## src/rtl/mm_pkg.sv

```systemverilog
// mm_pkg
//   Shared types and default sizes for the matrix-multiply result drain.
//   - state_t : drain controller state (IDLE / SEND / DONE)
//   - beat_t  : which field of a buffered result is on the output bus
//   - MM_N, MM_DEPTH : default index/beat width and FIFO depth
package mm_pkg;

   localparam int MM_N     = 20;
   localparam int MM_DEPTH = 4;

   typedef enum logic [1:0] {
      IDLE = 2'd0,
      SEND = 2'd1,
      DONE = 2'd2
   } state_t;

   typedef enum logic [1:0] {
      BEAT_ROW = 2'd0,
      BEAT_COL = 2'd1,
      BEAT_HI  = 2'd2,
      BEAT_LO  = 2'd3
   } beat_t;

endpackage

```

## src/rtl/mm_result_drain_if.sv

```systemverilog
// mm_result_drain_if
//   Result strobe input bus plus the n-bit valid/ready beat output bus.
//   slave  : view used by mm_result_drain (consumes strobes, produces beats)
//   master : view used by the upstream multiplier / downstream sink model
//   Signals: in_write, in_row, in_col, in_data (signed 2N), in_finish,
//            in_stall, out_valid, out_ready, out_data, out_beat, out_last
interface mm_result_drain_if #(
   parameter int N = 20
);
   logic                  in_write;
   logic [N-1:0]          in_row;
   logic [N-1:0]          in_col;
   logic signed [2*N-1:0] in_data;
   logic                  in_finish;
   logic                  in_stall;
   logic                  out_valid;
   logic                  out_ready;
   logic [N-1:0]          out_data;
   logic [1:0]            out_beat;
   logic                  out_last;

   modport slave (
      input  in_write, in_row, in_col, in_data, in_finish, out_ready,
      output in_stall, out_valid, out_data, out_beat, out_last
   );

   modport master (
      output in_write, in_row, in_col, in_data, in_finish, out_ready,
      input  in_stall, out_valid, out_data, out_beat, out_last
   );
endinterface

```

## src/rtl/mm_result_fifo.sv

```systemverilog
// mm_result_fifo
//   Synchronous FIFO, W bits wide, DEPTH entries (power of two).
//   Ports: clk, reset (async active-low), push/wdata, pop/rdata (head, show-ahead),
//          full, empty, occ (registered occupancy 0..DEPTH).
//   Caller guarantees no push when full without a same-cycle pop, and no pop when empty.
module mm_result_fifo #(
   parameter int W     = 80,
   parameter int DEPTH = 4
) (
   input  logic                     clk,
   input  logic                     reset,
   input  logic                     push,
   input  logic [W-1:0]             wdata,
   input  logic                     pop,
   output logic [W-1:0]             rdata,
   output logic                     full,
   output logic                     empty,
   output logic [$clog2(DEPTH):0]   occ
);
   localparam int AW = $clog2(DEPTH);
   localparam logic [AW-1:0] PTR_ONE  = AW'(1);
   localparam logic [AW:0]   OCC_ONE  = (AW+1)'(1);
   localparam logic [AW:0]   OCC_FULL = (AW+1)'(DEPTH);

   logic [W-1:0]  mem [DEPTH];
   logic [AW-1:0] wr_ptr;
   logic [AW-1:0] rd_ptr;

   always_ff @(posedge clk or negedge reset) begin
      if (!reset) begin
         wr_ptr <= '0;
         rd_ptr <= '0;
         occ    <= '0;
      end else begin
         if (push) wr_ptr <= wr_ptr + PTR_ONE;
         if (pop)  rd_ptr <= rd_ptr + PTR_ONE;
         case ({push, pop})
            2'b10:   occ <= occ + OCC_ONE;
            2'b01:   occ <= occ - OCC_ONE;
            default: occ <= occ;
         endcase
      end
   end

   // Storage is data only; emptiness is carried by occ, so no reset here.
   always_ff @(posedge clk) begin
      if (push) mem[wr_ptr] <= wdata;
   end

   assign rdata = mem[rd_ptr];
   assign full  = (occ == OCC_FULL);
   assign empty = (occ == '0);
endmodule

```

## src/rtl/mm_result_drain.sv

```systemverilog
// mm_result_drain
//   Buffers {row, col, data} result strobes in a FIFO and serialises each entry
//   as four N-bit beats (row, col, data hi, data lo) on a valid/ready bus.
//   Ports: clk, reset (async active-low), bus (mm_result_drain_if.slave),
//          count  - results fully transmitted (wraps at 2^N)
//          done   - sticky: finish seen and every buffered result drained
//          overflow - sticky: a strobe arrived while full and was dropped
module mm_result_drain
   import mm_pkg::*;
#(
   parameter int N     = MM_N,
   parameter int DEPTH = MM_DEPTH
) (
   input  logic                clk,
   input  logic                reset,
   mm_result_drain_if.slave    bus,
   output logic [N-1:0]        count,
   output logic                done,
   output logic                overflow
);
   localparam int OW = $clog2(DEPTH) + 1;

   state_t         state, state_nxt;
   beat_t          beat;
   logic           finish_seen;
   logic [4*N-1:0] head;
   logic           full, empty, one_left;
   logic [OW-1:0]  occ;
   logic           write_en, hs, pop, push;

   // Strobes are ignored once DONE; they are neither stored nor flagged.
   assign write_en = bus.in_write && (state != DONE);
   assign hs       = bus.out_valid && bus.out_ready;
   assign pop      = hs && (beat == BEAT_LO);
   // A pop in the same cycle frees a slot, so a full FIFO can still accept.
   assign push     = write_en && (!full || pop);
   assign one_left = (occ == OW'(1));

   mm_result_fifo #(.W(4*N), .DEPTH(DEPTH)) u_fifo (
      .clk   (clk),
      .reset (reset),
      .push  (push),
      .wdata ({bus.in_row, bus.in_col, bus.in_data}),
      .pop   (pop),
      .rdata (head),
      .full  (full),
      .empty (empty),
      .occ   (occ)
   );

   assign bus.out_valid = !empty;
   assign bus.out_beat  = beat;
   assign bus.in_stall  = full;
   assign bus.out_last  = (beat == BEAT_LO) && finish_seen && one_left && !push;
   assign done          = (state == DONE);

   always_comb begin
      bus.out_data = '0;
      if (bus.out_valid) begin
         case (beat)
            BEAT_ROW: bus.out_data = head[4*N-1 -: N];
            BEAT_COL: bus.out_data = head[3*N-1 -: N];
            BEAT_HI:  bus.out_data = head[2*N-1 -: N];
            default:  bus.out_data = head[N-1:0];
         endcase
      end
   end

   always_ff @(posedge clk or negedge reset) begin
      if (!reset) begin
         state       <= IDLE;
         beat        <= BEAT_ROW;
         finish_seen <= 1'b0;
         count       <= '0;
         overflow    <= 1'b0;
      end else begin
         state <= state_nxt;
         if (bus.in_finish) finish_seen <= 1'b1;
         if (hs) beat <= beat_t'(beat + 2'd1);
         if (pop) count <= count + N'(1);
         if (write_en && full && !pop) overflow <= 1'b1;
      end
   end

   // SEND holds exactly while the FIFO has entries; DONE is terminal.
   always_comb begin
      state_nxt = state;
      case (state)
         IDLE: begin
            if (push)
               state_nxt = SEND;
            else if (finish_seen && empty && (beat == BEAT_ROW))
               state_nxt = DONE;
         end
         SEND: begin
            if (pop && one_left && !push)
               state_nxt = finish_seen ? DONE : IDLE;
         end
         DONE:    state_nxt = DONE;
         default: state_nxt = IDLE;
      endcase
   end
endmodule
```

## src/flat_wrapper.sv

```systemverilog
// flat-port wrapper written by rule: the top's interface ports become plain ports
module mm_result_drain_flat import mm_pkg::*;
#(
   parameter int N     = MM_N,
   parameter int DEPTH = MM_DEPTH
)
  (clk, reset, count, done, overflow, bus_in_write, bus_in_row, bus_in_col, bus_in_data, bus_in_finish, bus_out_ready, bus_in_stall, bus_out_valid, bus_out_data, bus_out_beat, bus_out_last);
  mm_result_drain_if #(.N(N)) bus_i ();
  input  logic clk;
  input  logic reset;
  output logic [N-1:0] count;
  output logic done;
  output logic overflow;
  input wire logic [$bits(bus_i.in_write)-1:0] bus_in_write;
  input wire logic [$bits(bus_i.in_row)-1:0] bus_in_row;
  input wire logic [$bits(bus_i.in_col)-1:0] bus_in_col;
  input wire logic [$bits(bus_i.in_data)-1:0] bus_in_data;
  input wire logic [$bits(bus_i.in_finish)-1:0] bus_in_finish;
  input wire logic [$bits(bus_i.out_ready)-1:0] bus_out_ready;
  output wire logic [$bits(bus_i.in_stall)-1:0] bus_in_stall;
  output wire logic [$bits(bus_i.out_valid)-1:0] bus_out_valid;
  output wire logic [$bits(bus_i.out_data)-1:0] bus_out_data;
  output wire logic [$bits(bus_i.out_beat)-1:0] bus_out_beat;
  output wire logic [$bits(bus_i.out_last)-1:0] bus_out_last;
  assign bus_i.in_write = bus_in_write;
  assign bus_i.in_row = bus_in_row;
  assign bus_i.in_col = bus_in_col;
  assign bus_i.in_data = bus_in_data;
  assign bus_i.in_finish = bus_in_finish;
  assign bus_i.out_ready = bus_out_ready;
  assign bus_in_stall = bus_i.in_stall;
  assign bus_out_valid = bus_i.out_valid;
  assign bus_out_data = bus_i.out_data;
  assign bus_out_beat = bus_i.out_beat;
  assign bus_out_last = bus_i.out_last;
  mm_result_drain #(.N(N), .DEPTH(DEPTH)) u_core (.clk(clk), .reset(reset), .bus(bus_i), .count(count), .done(done), .overflow(overflow));
endmodule
```

## config.mk

```make
export PLATFORM = ihp-sg13g2
export DESIGN_NAME = mm_result_drain_flat
export DESIGN_NICKNAME = d
export VERILOG_FILES = /design/src/rtl/mm_pkg.sv /design/src/rtl/mm_result_drain_if.sv /design/src/rtl/mm_result_fifo.sv /design/src/rtl/mm_result_drain.sv /design/src/flat_wrapper.sv
export SDC_FILE = /design/constraint.sdc
export NUM_CORES = 1
export LEC_CHECK = 0
export ABC_CLOCK_PERIOD_IN_PS = 1950
export BUFFER_PORTS_ARGS = -buffer_cell sg13g2_buf_2
export CAP_MARGIN = 20
export CORE_UTILIZATION = 25
export CTS_CLUSTER_SIZE = 6
export DETAILED_ROUTE_END_ITERATION = 10
export MAX_ROUTING_LAYER = Metal4
export PLACE_DENSITY_LB_ADDON = 0.05
export SYNTH_ARGS = -nofsm -noshare
export SYNTH_HDL_FRONTEND = slang
export SYNTH_SLANG_ARGS = --single-unit
```

## constraint.sdc

```tcl
create_clock -name clk -period 1.95 [get_ports clk]
set_clock_uncertainty 0.15 [all_clocks]
set_input_delay 0.195 -clock clk [delete_from_list [all_inputs] [get_ports clk]]
set_output_delay 0.195 -clock clk [all_outputs]
set_load 0.02 [all_outputs]
```

==> results of run 1 <==
## cells in the final DEF (no fill, tap or decap), types with 5 or more instances in the layout
| cell type | netlist | layout |
|---|---|---|
| sg13g2_dfrbpq_1 | 353 | 349 |
| sg13g2_mux2_1 | 321 | 321 |
| sg13g2_tiehi | 1 | 320 |
| sg13g2_buf_2 | 18 | 172 |
| sg13g2_buf_16 | 0 | 94 |
| sg13g2_dlygate4sd3_1 | 0 | 84 |
| sg13g2_mux4_1 | 80 | 80 |
| sg13g2_buf_1 | 12 | 68 |
| sg13g2_buf_8 | 36 | 32 |
| sg13g2_buf_4 | 8 | 25 |
| sg13g2_xnor2_1 | 24 | 24 |
| sg13g2_a22oi_1 | 23 | 23 |
| sg13g2_and2_1 | 25 | 22 |
| sg13g2_o21ai_1 | 21 | 21 |
| sg13g2_a21oi_2 | 0 | 18 |
| sg13g2_nand3_1 | 15 | 15 |
| sg13g2_nand4_1 | 12 | 12 |
| sg13g2_inv_1 | 9 | 9 |
| sg13g2_nand2_1 | 9 | 8 |
| sg13g2_nor2_1 | 9 | 8 |
| sg13g2_nor3_2 | 2 | 6 |
| sg13g2_a21oi_1 | 23 | 5 |
| sg13g2_xor2_1 | 5 | 5 |
## metrics by stage
step	hold slack [ns]	TNS, ns	total power, mW
floorplan	0.1214	0	22.58
global placement	0.1231	-1.070	25.82
detailed placement	0.1221	-3.350	25.78
CTS	0.1287	-0.05016	35.36
global route	0.1468	-0.9634	37.18
finish	0.1246	0	35.38
## layer usage
metal / part of all wire / vias to the layer above / track usage
Metal1: - / 5316 / -
Metal2: 0.51 / 4466 / 0.1301
Metal4: 0.00050 / 0 / 0
Metal5: 0 / - / -
Metal3: 0.49 / 13 / 0.1062
## worst max-delay path, stage by stage (launching register included)
cell and delay [ns]:
sg13g2_dfrbpq_2 0.20, sg13g2_buf_8 0.09, sg13g2_buf_16 0.08, sg13g2_mux4_1 0.26
sg13g2_and2_1 0.12, sg13g2_a21oi_2 0.03, sg13g2_o21ai_1 0.23, sg13g2_buf_2 0.17
## Yosys cell counts, drive strengths merged
master  count
nor2        9
a21o        1
a221oi      1
mux4       80
nand3b      1
buf        74
and3        2
nand2b      1
o21ai      21
a22oi      23
xnor2      24
mux2      321
nand2       9
tiehi       1
dfrbpq    353
xor2        5
nor3        7
and2       25
nand3      15
nor4        1
nand4      12
a21oi      23
and4        3
or2         2
inv         9
## path summary, 6_finish.rpt
check                                   startpoint                       end  slack (ns)  depth (start not counted)
setup / recovery           u_core.u_fifo.rd_ptr[0]          bus_out_data[19]        0.09                          7
hold / removal                    u_core.count[19]          u_core.count[19]        0.12                          1
setup reg to reg              u_core.u_fifo.occ[1]  u_core.u_fifo.mem[1][70]        0.15                         11
hold reg to reg                   u_core.count[19]          u_core.count[19]        0.12                          1
max in group asynchronous                    reset      u_core.u_fifo.occ[2]        0.84                          4
min in group asynchronous                    reset          u_core.count[15]        0.33                          2
## state kept, by name (all words and copies together), names as in the netlist
| name | count |
|---|---|
| u_core.u_fifo.mem | 320 |
| u_core.bus.out_beat | 2 |
| u_core.overflow | 1 |
| u_core.finish_seen | 1 |
| u_core.u_fifo.rd_ptr | 2 |
| u_core.state | 2 |
| u_core.count | 20 |
| u_core.u_fifo.wr_ptr | 2 |
| u_core.u_fifo.occ | 3 |
## cells by family (layout without fill, tap and decap cells)
kind of cell           after synthesis  count (layout)
multiplexers                       401             401
flip-flops                         353             353
AND/OR/NAND/NOR                     87              87
buffers and inverters               83             485
AO/OA/AOI/OAI                       69              69
XOR/XNOR                            29              29
other                                1             320
## power by group through the flow
stage / Combinational (mW) / Sequential, mW / Clock (mW)
after global routing: 11.9 / 16.1 / 9.14
after CTS: 10.7 / 15.9 / 8.83
after global placement: 9.89 / 15.9 / 0
final: 10.9 / 15.8 / 8.65
after floorplan: 7.15 / 15.4 / 0
after detailed placement: 9.86 / 15.9 / 0
## repair_timing
action | CTS | global route
gates cloned | 0 | 0
pin swaps | 25 | 32
setup buffers | 18 | 31
resized for setup | 77 | 48
setup endpoints to repair | 86 | 183
hold endpoints to repair | 330 | 0
hold buffers | 84 | 0
## area by class of cell
type / count / area share
tie: 320 / 0.05890
inverter: 9 / 0.001288
multi-input combinational: 586 / 0.2775
sequential: 353 / 0.4388
clock inverter: 1 / 0.0001381
clock buffer: 81 / 0.09318
timing repair buffer: 394 / 0.1302
==> flow_summary.html, run 1 <==
<table>
<tr><th>Metric</th><th>Value</th></tr>
<tr><th colspan="2">Worst setup path</th></tr>
<tr><td>Crit path max fanout</td><td>7</td></tr>
<tr><td>Category of the worst setup path launch point</td><td>register</td></tr>
<tr><td>Critical path type</td><td>reg2out</td></tr>
<tr><td>Crit. End Element</td><td>primary output</td></tr>
<tr><td>Data arrival at the endpoint of the critical path</td><td>1.52 ns</td></tr>
<tr><td>CP Data Required Time</td><td>1.60 ns</td></tr>
<tr><th colspan="2">Routing</th></tr>
<tr><td>Wire per inst</td><td>36.40 um</td></tr>
<tr><td>Number of search-and-repair iterations in the first detailed-routing pass</td><td>4</td></tr>
<tr><td>Wire length on Metal2</td><td>32150 um</td></tr>
<tr><td>Iter 0 DRT Violations</td><td>264</td></tr>
<tr><td>Antenna-violating nets left</td><td>0</td></tr>
<tr><td>Total via count after detailed routing</td><td>9795</td></tr>
<tr><td>Detail-routed via count per cell</td><td>5.616</td></tr>
<tr><td>Routed wire length</td><td>approximately 63000 um</td></tr>
<tr><td># DRC</td><td>0</td></tr>
<tr><td>Wire length on Metal3</td><td>31300 um</td></tr>
<tr><td>WL Metal4</td><td>roughly 32 um</td></tr>
<tr><th colspan="2">Power</th></tr>
<tr><td>Internal power summed over all cells</td><td>27.09 mW</td></tr>
<tr><td>Fraction of power spent switching nets</td><td>0.2342</td></tr>
<tr><td>Part of the power in registers</td><td>0.447</td></tr>
<tr><td>Leak</td><td>5138 nW</td></tr>
<tr><td>Switching component of the power</td><td>between 8 and 9 mW</td></tr>
<tr><td>Clk network pwr share</td><td>0.245</td></tr>
<tr><td>Gate power share</td><td>0.309</td></tr>
<tr><td>Max rail drop VDD</td><td>0.01262 V</td></tr>
<tr><td>Power density relative to cell area</td><td>897.3 mW/mm2</td></tr>
<tr><th colspan="2">Finish</th></tr>
<tr><td>Area of combinational cells with multiple inputs</td><td>0.01094 mm2</td></tr>
<tr><td>Register Area</td><td>around 0.017 mm2</td></tr>
<tr><td>Area Growth Syn to Fin</td><td>34.26%</td></tr>
<tr><td>Fraction of final layout cells sized beyond drive strength 1</td><td>0.2053</td></tr>
<tr><td>Filler cell count in the final layout</td><td>7245</td></tr>
<tr><td>Antenna cell count</td><td>0</td></tr>
<tr><td>Final net count</td><td>1825</td></tr>
<tr><td>Core utilization of the finished layout</td><td>0.3386</td></tr>
<tr><td>Final non-filler cell total</td><td>1744</td></tr>
<tr><td>Post-route design area</td><td>0.03943 mm2</td></tr>
<tr><th colspan="2">Logic synthesis</th></tr>
<tr><td>Number of standard cells after synthesis</td><td>1023</td></tr>
<tr><td>Synthesized-area fraction occupied by xor and xnor cells</td><td>0.01433</td></tr>
<tr><td>#FFs+latches synth</td><td>353</td></tr>
<tr><td>Sequential element share of the synthesized area</td><td>0.5889</td></tr>
<tr><td>Total number of yosys warnings</td><td>1</td></tr>
<tr><td>Synth top area share</td><td>0.5889</td></tr>
<tr><td>Count of cell types in the netlist</td><td>29</td></tr>
<tr><td>Largest family of logic cells by synthesized area</td><td>multiplexers</td></tr>
<tr><td>Share of the synthesized area in compound gates (AO/OA/AOI/OAI)</td><td>0.02302</td></tr>
<tr><td>Multiplexer share of the synthesized area</td><td>0.3021</td></tr>
<tr><td>Post-Synthesis Cell Area</td><td>0.02937 mm2</td></tr>
<tr><td>Synthesized-area fraction occupied by and/or/nand/nor cells</td><td>0.02836</td></tr>
<tr><td>Average instance area after synthesis</td><td>28.71 um2</td></tr>
<tr><td>Largest cells by area after synthesis</td><td>sg13g2_dfrbpq_1, sg13g2_mux2_1, sg13g2_mux4_1, sg13g2_buf_8, sg13g2_xnor2_1</td></tr>
<tr><td>Biggest area consumer among synthesized cells</td><td>sg13g2_dfrbpq_1</td></tr>
<tr><th colspan="2">Global route</th></tr>
<tr><td>Largest net degree at the start of global routing</td><td>17</td></tr>
<tr><td>Number of global-route vias before repair</td><td>11.36k</td></tr>
<tr><td>Remaining global-route overflow</td><td>0</td></tr>
<tr><td>Antenna violations before repair</td><td>0</td></tr>
<tr><td>Total global routing track utilization</td><td>0.08088</td></tr>
<tr><td>Global-route wire length before repair</td><td>92120 um</td></tr>
<tr><th colspan="2">Die</th></tr>
<tr><td>Standard cell core area</td><td>0.1164 mm2</td></tr>
<tr><td>Horizontal die dimension</td><td>377.7 um</td></tr>
<tr><td>Height of the die</td><td>377.7 um</td></tr>
<tr><td>Well-Tap Cells</td><td>0</td></tr>
<tr><td>Initial core utilization</td><td>0.2522</td></tr>
<tr><td>Number of core rows</td><td>90</td></tr>
<tr><td>Die footprint</td><td>0.1427 mm2</td></tr>
<tr><td>Top-level port count</td><td>~130</td></tr>
<tr><th colspan="2">Placement</th></tr>
<tr><td>Number of port buffers</td><td>131</td></tr>
<tr><td>Placed Instance Area</td><td>roughly 0.033 mm2</td></tr>
<tr><td>Placement-stage worst setup slack</td><td>-0.08773 ns</td></tr>
<tr><td>Number of placed instances with taps included</td><td>about 1.5k</td></tr>
<tr><td>Sum of net half-perimeters after detailed placement</td><td>47440 um</td></tr>
<tr><td>Routability congestion estimate</td><td>approximately 0.6</td></tr>
<tr><th colspan="2">Timing</th></tr>
<tr><td>Number of max-fanout violations in the final report</td><td>1</td></tr>
<tr><td>Unrepaired setup endpoints after global routing</td><td>true</td></tr>
<tr><td>Hold violation total from the final report</td><td>0</td></tr>
<tr><td>Transition time at the pin with the least slew margin</td><td>0.3346 ns</td></tr>
<tr><td>Min setup slack post-route</td><td>0.08519 ns</td></tr>
<tr><td>Min Tclk post-route</td><td>1.865 ns</td></tr>
<tr><td>Number of slew-limit violations in the final report</td><td>0</td></tr>
<tr><td>Setup Viol. Count Final</td><td>0</td></tr>
<tr><td>Fin crit share</td><td>0.9563</td></tr>
<tr><td>Slew margin rel.</td><td>0.8665</td></tr>
<tr><td>Achievable clock frequency</td><td>536.2 MHz</td></tr>
<tr><th colspan="2">Clock network</th></tr>
<tr><td>Total number of H-tree levels</td><td>4</td></tr>
<tr><td>Clock-pin slew reported for the worst setup and hold paths after clock tree synthesis</td><td>0.02 ns</td></tr>
<tr><td>Clock root buffer</td><td>sg13g2_buf_16</td></tr>
<tr><td>Maximum count of clock buffers along a single path</td><td>3</td></tr>
<tr><td>Source-to-sink clock delay at the later pin of the worst-skew pair</td><td>0.33 ns</td></tr>
<tr><td>TritonCTS clock tree</td><td>built</td></tr>
<tr><td>Total number of clock tree sinks</td><td>353</td></tr>
<tr><td>CTS Buf Count</td><td>76</td></tr>
<tr><th colspan="2">Min path</th></tr>
<tr><td>Type of the tightest min-delay check</td><td>reg2reg</td></tr>
<tr><th colspan="2">Status</th></tr>
<tr><td>Outcome</td><td>complete, but fails checks</td></tr>
<tr><td>Violated checks</td><td>max-fanout violations</td></tr>
<tr><th colspan="2">Flow run</th></tr>
<tr><td>Number of max-cap violations</td><td>0</td></tr>
</table>
(Power assumes the default switching activity.)
==> run 2: changes to the inputs <==
--- a/config.mk
+++ b/config.mk
@@ -5,6 +5,7 @@
 export SDC_FILE = /design/constraint.sdc
 export NUM_CORES = 1
 export LEC_CHECK = 0
+export ABC_AREA = 1
 export ABC_CLOCK_PERIOD_IN_PS = 1950
 export BUFFER_PORTS_ARGS = -buffer_cell sg13g2_buf_2
 export CAP_MARGIN = 20
==> run 2 against run 1 <==
Die area increased by 4.1%. Final area increased by 5.6%. Non-clock buffer count increased by 82. Core utilization increased by 0.36 points. Combinational power about the same. Wire length increased by 22%. Sequential share of layout area decreased by 2.3 points. Setup slack got worse by 0.051 ns. Via count increased by 45%. The flow still finishes with violations (max-fanout violations). Critical path type unchanged. Register-to-register slack improved by 0.03 ns. Hold slack got worse by 0.092 ns. Total power decreased by 1.8%.
==> flow_summary.html, run 2 <==
<table>
<tr><th>Metric</th><th>Value</th></tr>
<tr><th colspan="2">Routing</th></tr>
<tr><td>Antenna-violating nets left</td><td>0</td></tr>
<tr><td>Wire per inst</td><td>28.97 um</td></tr>
<tr><td>Total via count after detailed routing</td><td>14.24k</td></tr>
<tr><td>Number of search-and-repair iterations in the first detailed-routing pass</td><td>4</td></tr>
<tr><td>Detail-routed via count per cell</td><td>5.309</td></tr>
<tr><td>Routed wire length</td><td>77700 um</td></tr>
<tr><td>Iter 0 DRT Violations</td><td>463</td></tr>
<tr><td># DRC</td><td>0</td></tr>
<tr><th colspan="2">Global route</th></tr>
<tr><td>Remaining global-route overflow</td><td>0</td></tr>
<tr><td>Global-route wire length before repair</td><td>between 100000 and 150000 um</td></tr>
<tr><td>Largest net degree at the start of global routing</td><td>17</td></tr>
<tr><td>Antenna violations before repair</td><td>0</td></tr>
<tr><td>Total global routing track utilization</td><td>0.09447</td></tr>
<tr><td>Number of global-route vias before repair</td><td>around 16k</td></tr>
<tr><th colspan="2">Clock network</th></tr>
<tr><td>Source-to-sink clock delay at the later pin of the worst-skew pair</td><td>approximately 0.33 ns</td></tr>
<tr><td>TritonCTS clock tree</td><td>built</td></tr>
<tr><td>Clock-pin slew reported for the worst setup and hold paths after clock tree synthesis</td><td>around 0.020 ns</td></tr>
<tr><td>Total number of H-tree levels</td><td>4</td></tr>
<tr><td>Maximum count of clock buffers along a single path</td><td>3</td></tr>
<tr><td>Clock root buffer</td><td>sg13g2_buf_16</td></tr>
<tr><td>Total number of clock tree sinks</td><td>353</td></tr>
<tr><td>CTS Buf Count</td><td>76</td></tr>
<tr><th colspan="2">Logic synthesis</th></tr>
<tr><td>Most used standard cells in the synthesized netlist</td><td>sg13g2_o21ai_1, sg13g2_dfrbpq_1, sg13g2_nand2_1, sg13g2_inv_1, sg13g2_nand2b_1</td></tr>
<tr><td>Synth top area share</td><td>0.5632</td></tr>
<tr><td>Largest cells by area after synthesis</td><td>sg13g2_dfrbpq_1, sg13g2_o21ai_1, sg13g2_nand2_1, sg13g2_nand2b_1, sg13g2_a21oi_1</td></tr>
<tr><td>Post-Synthesis Cell Area</td><td>0.03070 mm2</td></tr>
<tr><td>Top-count cell post-synth</td><td>sg13g2_o21ai_1</td></tr>
<tr><td>Biggest area consumer among synthesized cells</td><td>sg13g2_dfrbpq_1</td></tr>
<tr><td>Sequential element share of the synthesized area</td><td>0.5632</td></tr>
<tr><td>#FFs+latches synth</td><td>353</td></tr>
<tr><td>Total number of yosys warnings</td><td>1</td></tr>
<tr><td>Number of standard cells after synthesis</td><td>1940</td></tr>
<tr><td>Top_reg_cell synth</td><td>sg13g2_dfrbpq_1</td></tr>
<tr><td>Count of cell types in the netlist</td><td>27</td></tr>
<tr><td>Average instance area after synthesis</td><td>approximately 16 um2</td></tr>
<tr><th colspan="2">Timing</th></tr>
<tr><td>Min Tclk post-route</td><td>1.916 ns</td></tr>
<tr><td>Fin crit share</td><td>0.9823</td></tr>
<tr><td>Transition time at the pin with the least slew margin</td><td>0.2915 ns</td></tr>
<tr><td>Setup Viol. Count Final</td><td>0</td></tr>
<tr><td>Number of max-fanout violations in the final report</td><td>1</td></tr>
<tr><td>Setup TNS Final</td><td>0 ns</td></tr>
<tr><td>Slew margin rel.</td><td>0.8837</td></tr>
<tr><td>Number of slew-limit violations in the final report</td><td>0</td></tr>
<tr><td>Unrepaired setup endpoints after global routing</td><td>true</td></tr>
<tr><td>Hold violation total from the final report</td><td>0</td></tr>
<tr><td>Achievable clock frequency</td><td>~520 MHz</td></tr>
<tr><th colspan="2">Status</th></tr>
<tr><td>Violated checks</td><td>max-fanout violations</td></tr>
<tr><td>Outcome</td><td>complete, but fails checks</td></tr>
<tr><th colspan="2">Power</th></tr>
<tr><td>Gate power share</td><td>0.315</td></tr>
<tr><td>Power density relative to cell area</td><td>~830 mW/mm2</td></tr>
<tr><td>Max rail drop VDD</td><td>0.01428 V</td></tr>
<tr><td>Switching component of the power</td><td>around 9.8 mW</td></tr>
<tr><td>Leak</td><td>5248 nW</td></tr>
<tr><td>Clk network pwr share</td><td>0.250</td></tr>
<tr><td>Final Total Pwr</td><td>34.76 mW</td></tr>
<tr><td>Internal power summed over all cells</td><td>24.99 mW</td></tr>
<tr><td>Part of the power in registers</td><td>0.434</td></tr>
<tr><td>Fraction of power spent switching nets</td><td>0.2809</td></tr>
<tr><th colspan="2">Finish</th></tr>
<tr><td>Final net count</td><td>2763</td></tr>
<tr><td>Fraction of final layout cells sized beyond drive strength 1</td><td>0.1723</td></tr>
<tr><td>Highest-count cells in the layout ignoring fill and taps</td><td>sg13g2_o21ai_1, sg13g2_dfrbpq_1, sg13g2_nand2_1</td></tr>
<tr><td>Top flop regs</td><td>u_core.u_fifo.mem (320), u_core.count (20), u_core.u_fifo.occ (3)</td></tr>
<tr><td>Largest register FFs</td><td>320</td></tr>
<tr><td>Most common library cell in the layout ignoring fill and taps</td><td>sg13g2_o21ai_1</td></tr>
<tr><td>Top reg by flops</td><td>u_core.u_fifo.mem</td></tr>
<tr><td>Antenna cell count</td><td>0</td></tr>
<tr><td>Area Growth Syn to Fin</td><td>35.63%</td></tr>
<tr><th colspan="2">Min path</th></tr>
<tr><td>Type of the tightest min-delay check</td><td>in2reg</td></tr>
<tr><th colspan="2">Die</th></tr>
<tr><td>Initial core utilization</td><td>0.2523</td></tr>
<tr><td>Horizontal die dimension</td><td>385.4 um</td></tr>
<tr><td>Top-level port count</td><td>132</td></tr>
<tr><td>Die footprint</td><td>0.1486 mm2</td></tr>
<tr><td>Height of the die</td><td>385.4 um</td></tr>
<tr><td>Standard cell core area</td><td>0.1217 mm2</td></tr>
<tr><td>Number of core rows</td><td>between 90 and 100</td></tr>
<tr><td>Well-Tap Cells</td><td>0</td></tr>
<tr><th colspan="2">Worst setup path</th></tr>
<tr><td>Category of the worst setup path launch point</td><td>register</td></tr>
<tr><td>CP Data Required Time</td><td>approximately 1.6 ns</td></tr>
<tr><td>Data arrival at the endpoint of the critical path</td><td>between 1.5 and 2 ns</td></tr>
<tr><td>Critical path type</td><td>reg2out</td></tr>
<tr><td>Crit. End Element</td><td>primary output</td></tr>
<tr><td>Crit path max fanout</td><td>7</td></tr>
<tr><th colspan="2">Placement</th></tr>
<tr><td>Routability congestion estimate</td><td>0.5803</td></tr>
<tr><td>Number of port buffers</td><td>131</td></tr>
<tr><td>Sum of net half-perimeters after detailed placement</td><td>60130 um</td></tr>
<tr><th colspan="2">Flow run</th></tr>
<tr><td>Number of max-cap violations</td><td>0</td></tr>
</table>
run 2: changes by cell type after synthesis, sizes merged, moves of 61 or more:
cell    before  now
a21oi       23  157
buf         74  135
inv          9  186
mux2       321    0
mux4        80    0
nand2        9  355
nand2b       1  159
nand3       15   93
o21ai       21  407
run 2: timing repair:
action                                  4_1_cts  5_1_grt
setup buffers                                 1        6
endpoints found under the setup margin       20       96
hold buffers                                 81        0
gates resized for setup                     173       64
pin swaps                                    33       40
endpoints found under the hold margin       311        0
run 2: critical path, stage by stage (launching register included):
cell             delay [ns]
sg13g2_dfrbpq_2        0.22
sg13g2_inv_4           0.05
sg13g2_buf_16          0.09
sg13g2_buf_16          0.07
sg13g2_buf_8           0.07
sg13g2_o21ai_1         0.10
sg13g2_a21oi_2         0.11
sg13g2_nor3_2          0.19
sg13g2_buf_2           0.15
sg13g2_a21oi_2         0.09
sg13g2_buf_8           0.10
run 2: cell type report:
class	instances	area (um2)
Sequential cell	353	17290
Tie cell	320	2322
Timing Repair Buffer	476	5802
Multi-Input combinational cell	1265	11500
Inverter	186	1040
Clock inverter	1	5.443
Fill cell	8030	80050
Clock buffer	81	3674
run 2: layer usage:
metal   vias to the layer above  part of all wire  track usage  routed length [um]
Metal2                     6375              0.50       0.1504               39100
Metal1                     7819                 -            -                   -
Metal5                        -                 0            -                   0
Metal4                        0            0.0030            0                 230
Metal3                       46              0.49       0.1254               38360
run 2: stage by stage:
step | setup slack (ns) | instance area (um2) | hold WS (ns) | instances | utilization
2_1_floorplan | 0.3589 | 33020 | 0.1154 | 2259 | -
3_3_place_gp | -0.1491 | 35190 | 0.1271 | 2514 | 0.2892
3_5_place_dp | -0.1337 | 35190 | 0.1289 | 2514 | 0.2892
4_1_cts | -0.08893 | 41230 | 0.0003694 | 2677 | 0.3388
5_1_grt | -0.1609 | 41640 | 0.006250 | 2682 | 0.3422
6_report | 0.03449 | 41640 | 0.03248 | 2682 | 0.3422
run 2: path summary, 6_finish.rpt:
check / startpoint / endpoint / slack [ns] / depth (start not counted)
max in group asynchronous: reset / u_core.count[0] / 0.83 / 4
min in group asynchronous: reset / u_core.count[12] / 0.33 / 2
worst min-delay path: bus_in_col[17] / u_core.u_fifo.mem[2][57] / 0.03 / 3
worst min register to register: u_core.u_fifo.mem[1][39] / u_core.u_fifo.mem[1][39] / 0.13 / 2
worst max register to register: u_core.count[0] / u_core.count[19] / 0.18 / 10
worst max-delay path: u_core.u_fifo.rd_ptr[0] / bus_out_data[0] / 0.03 / 10
run 2: cells by family after synthesis:
group	share of synthesized area
simple gates	0.1771
compound gates	0.1704
flops	0.5632
buf+inv	0.07724
xor+xnor	0.01182
other cells	0.0002364
run 2: power by group through the flow:
stage          combinational [mW]  sequential (mW)  clock [mW]
2_1_floorplan                5.75             14.8           0
3_3_place_gp                 9.30             15.2           0
3_5_place_dp                 9.33             15.2           0
4_1_cts                      10.7             15.1        8.85
5_1_grt                      12.3             15.4        9.17
6_report                     11.0             15.1        8.70
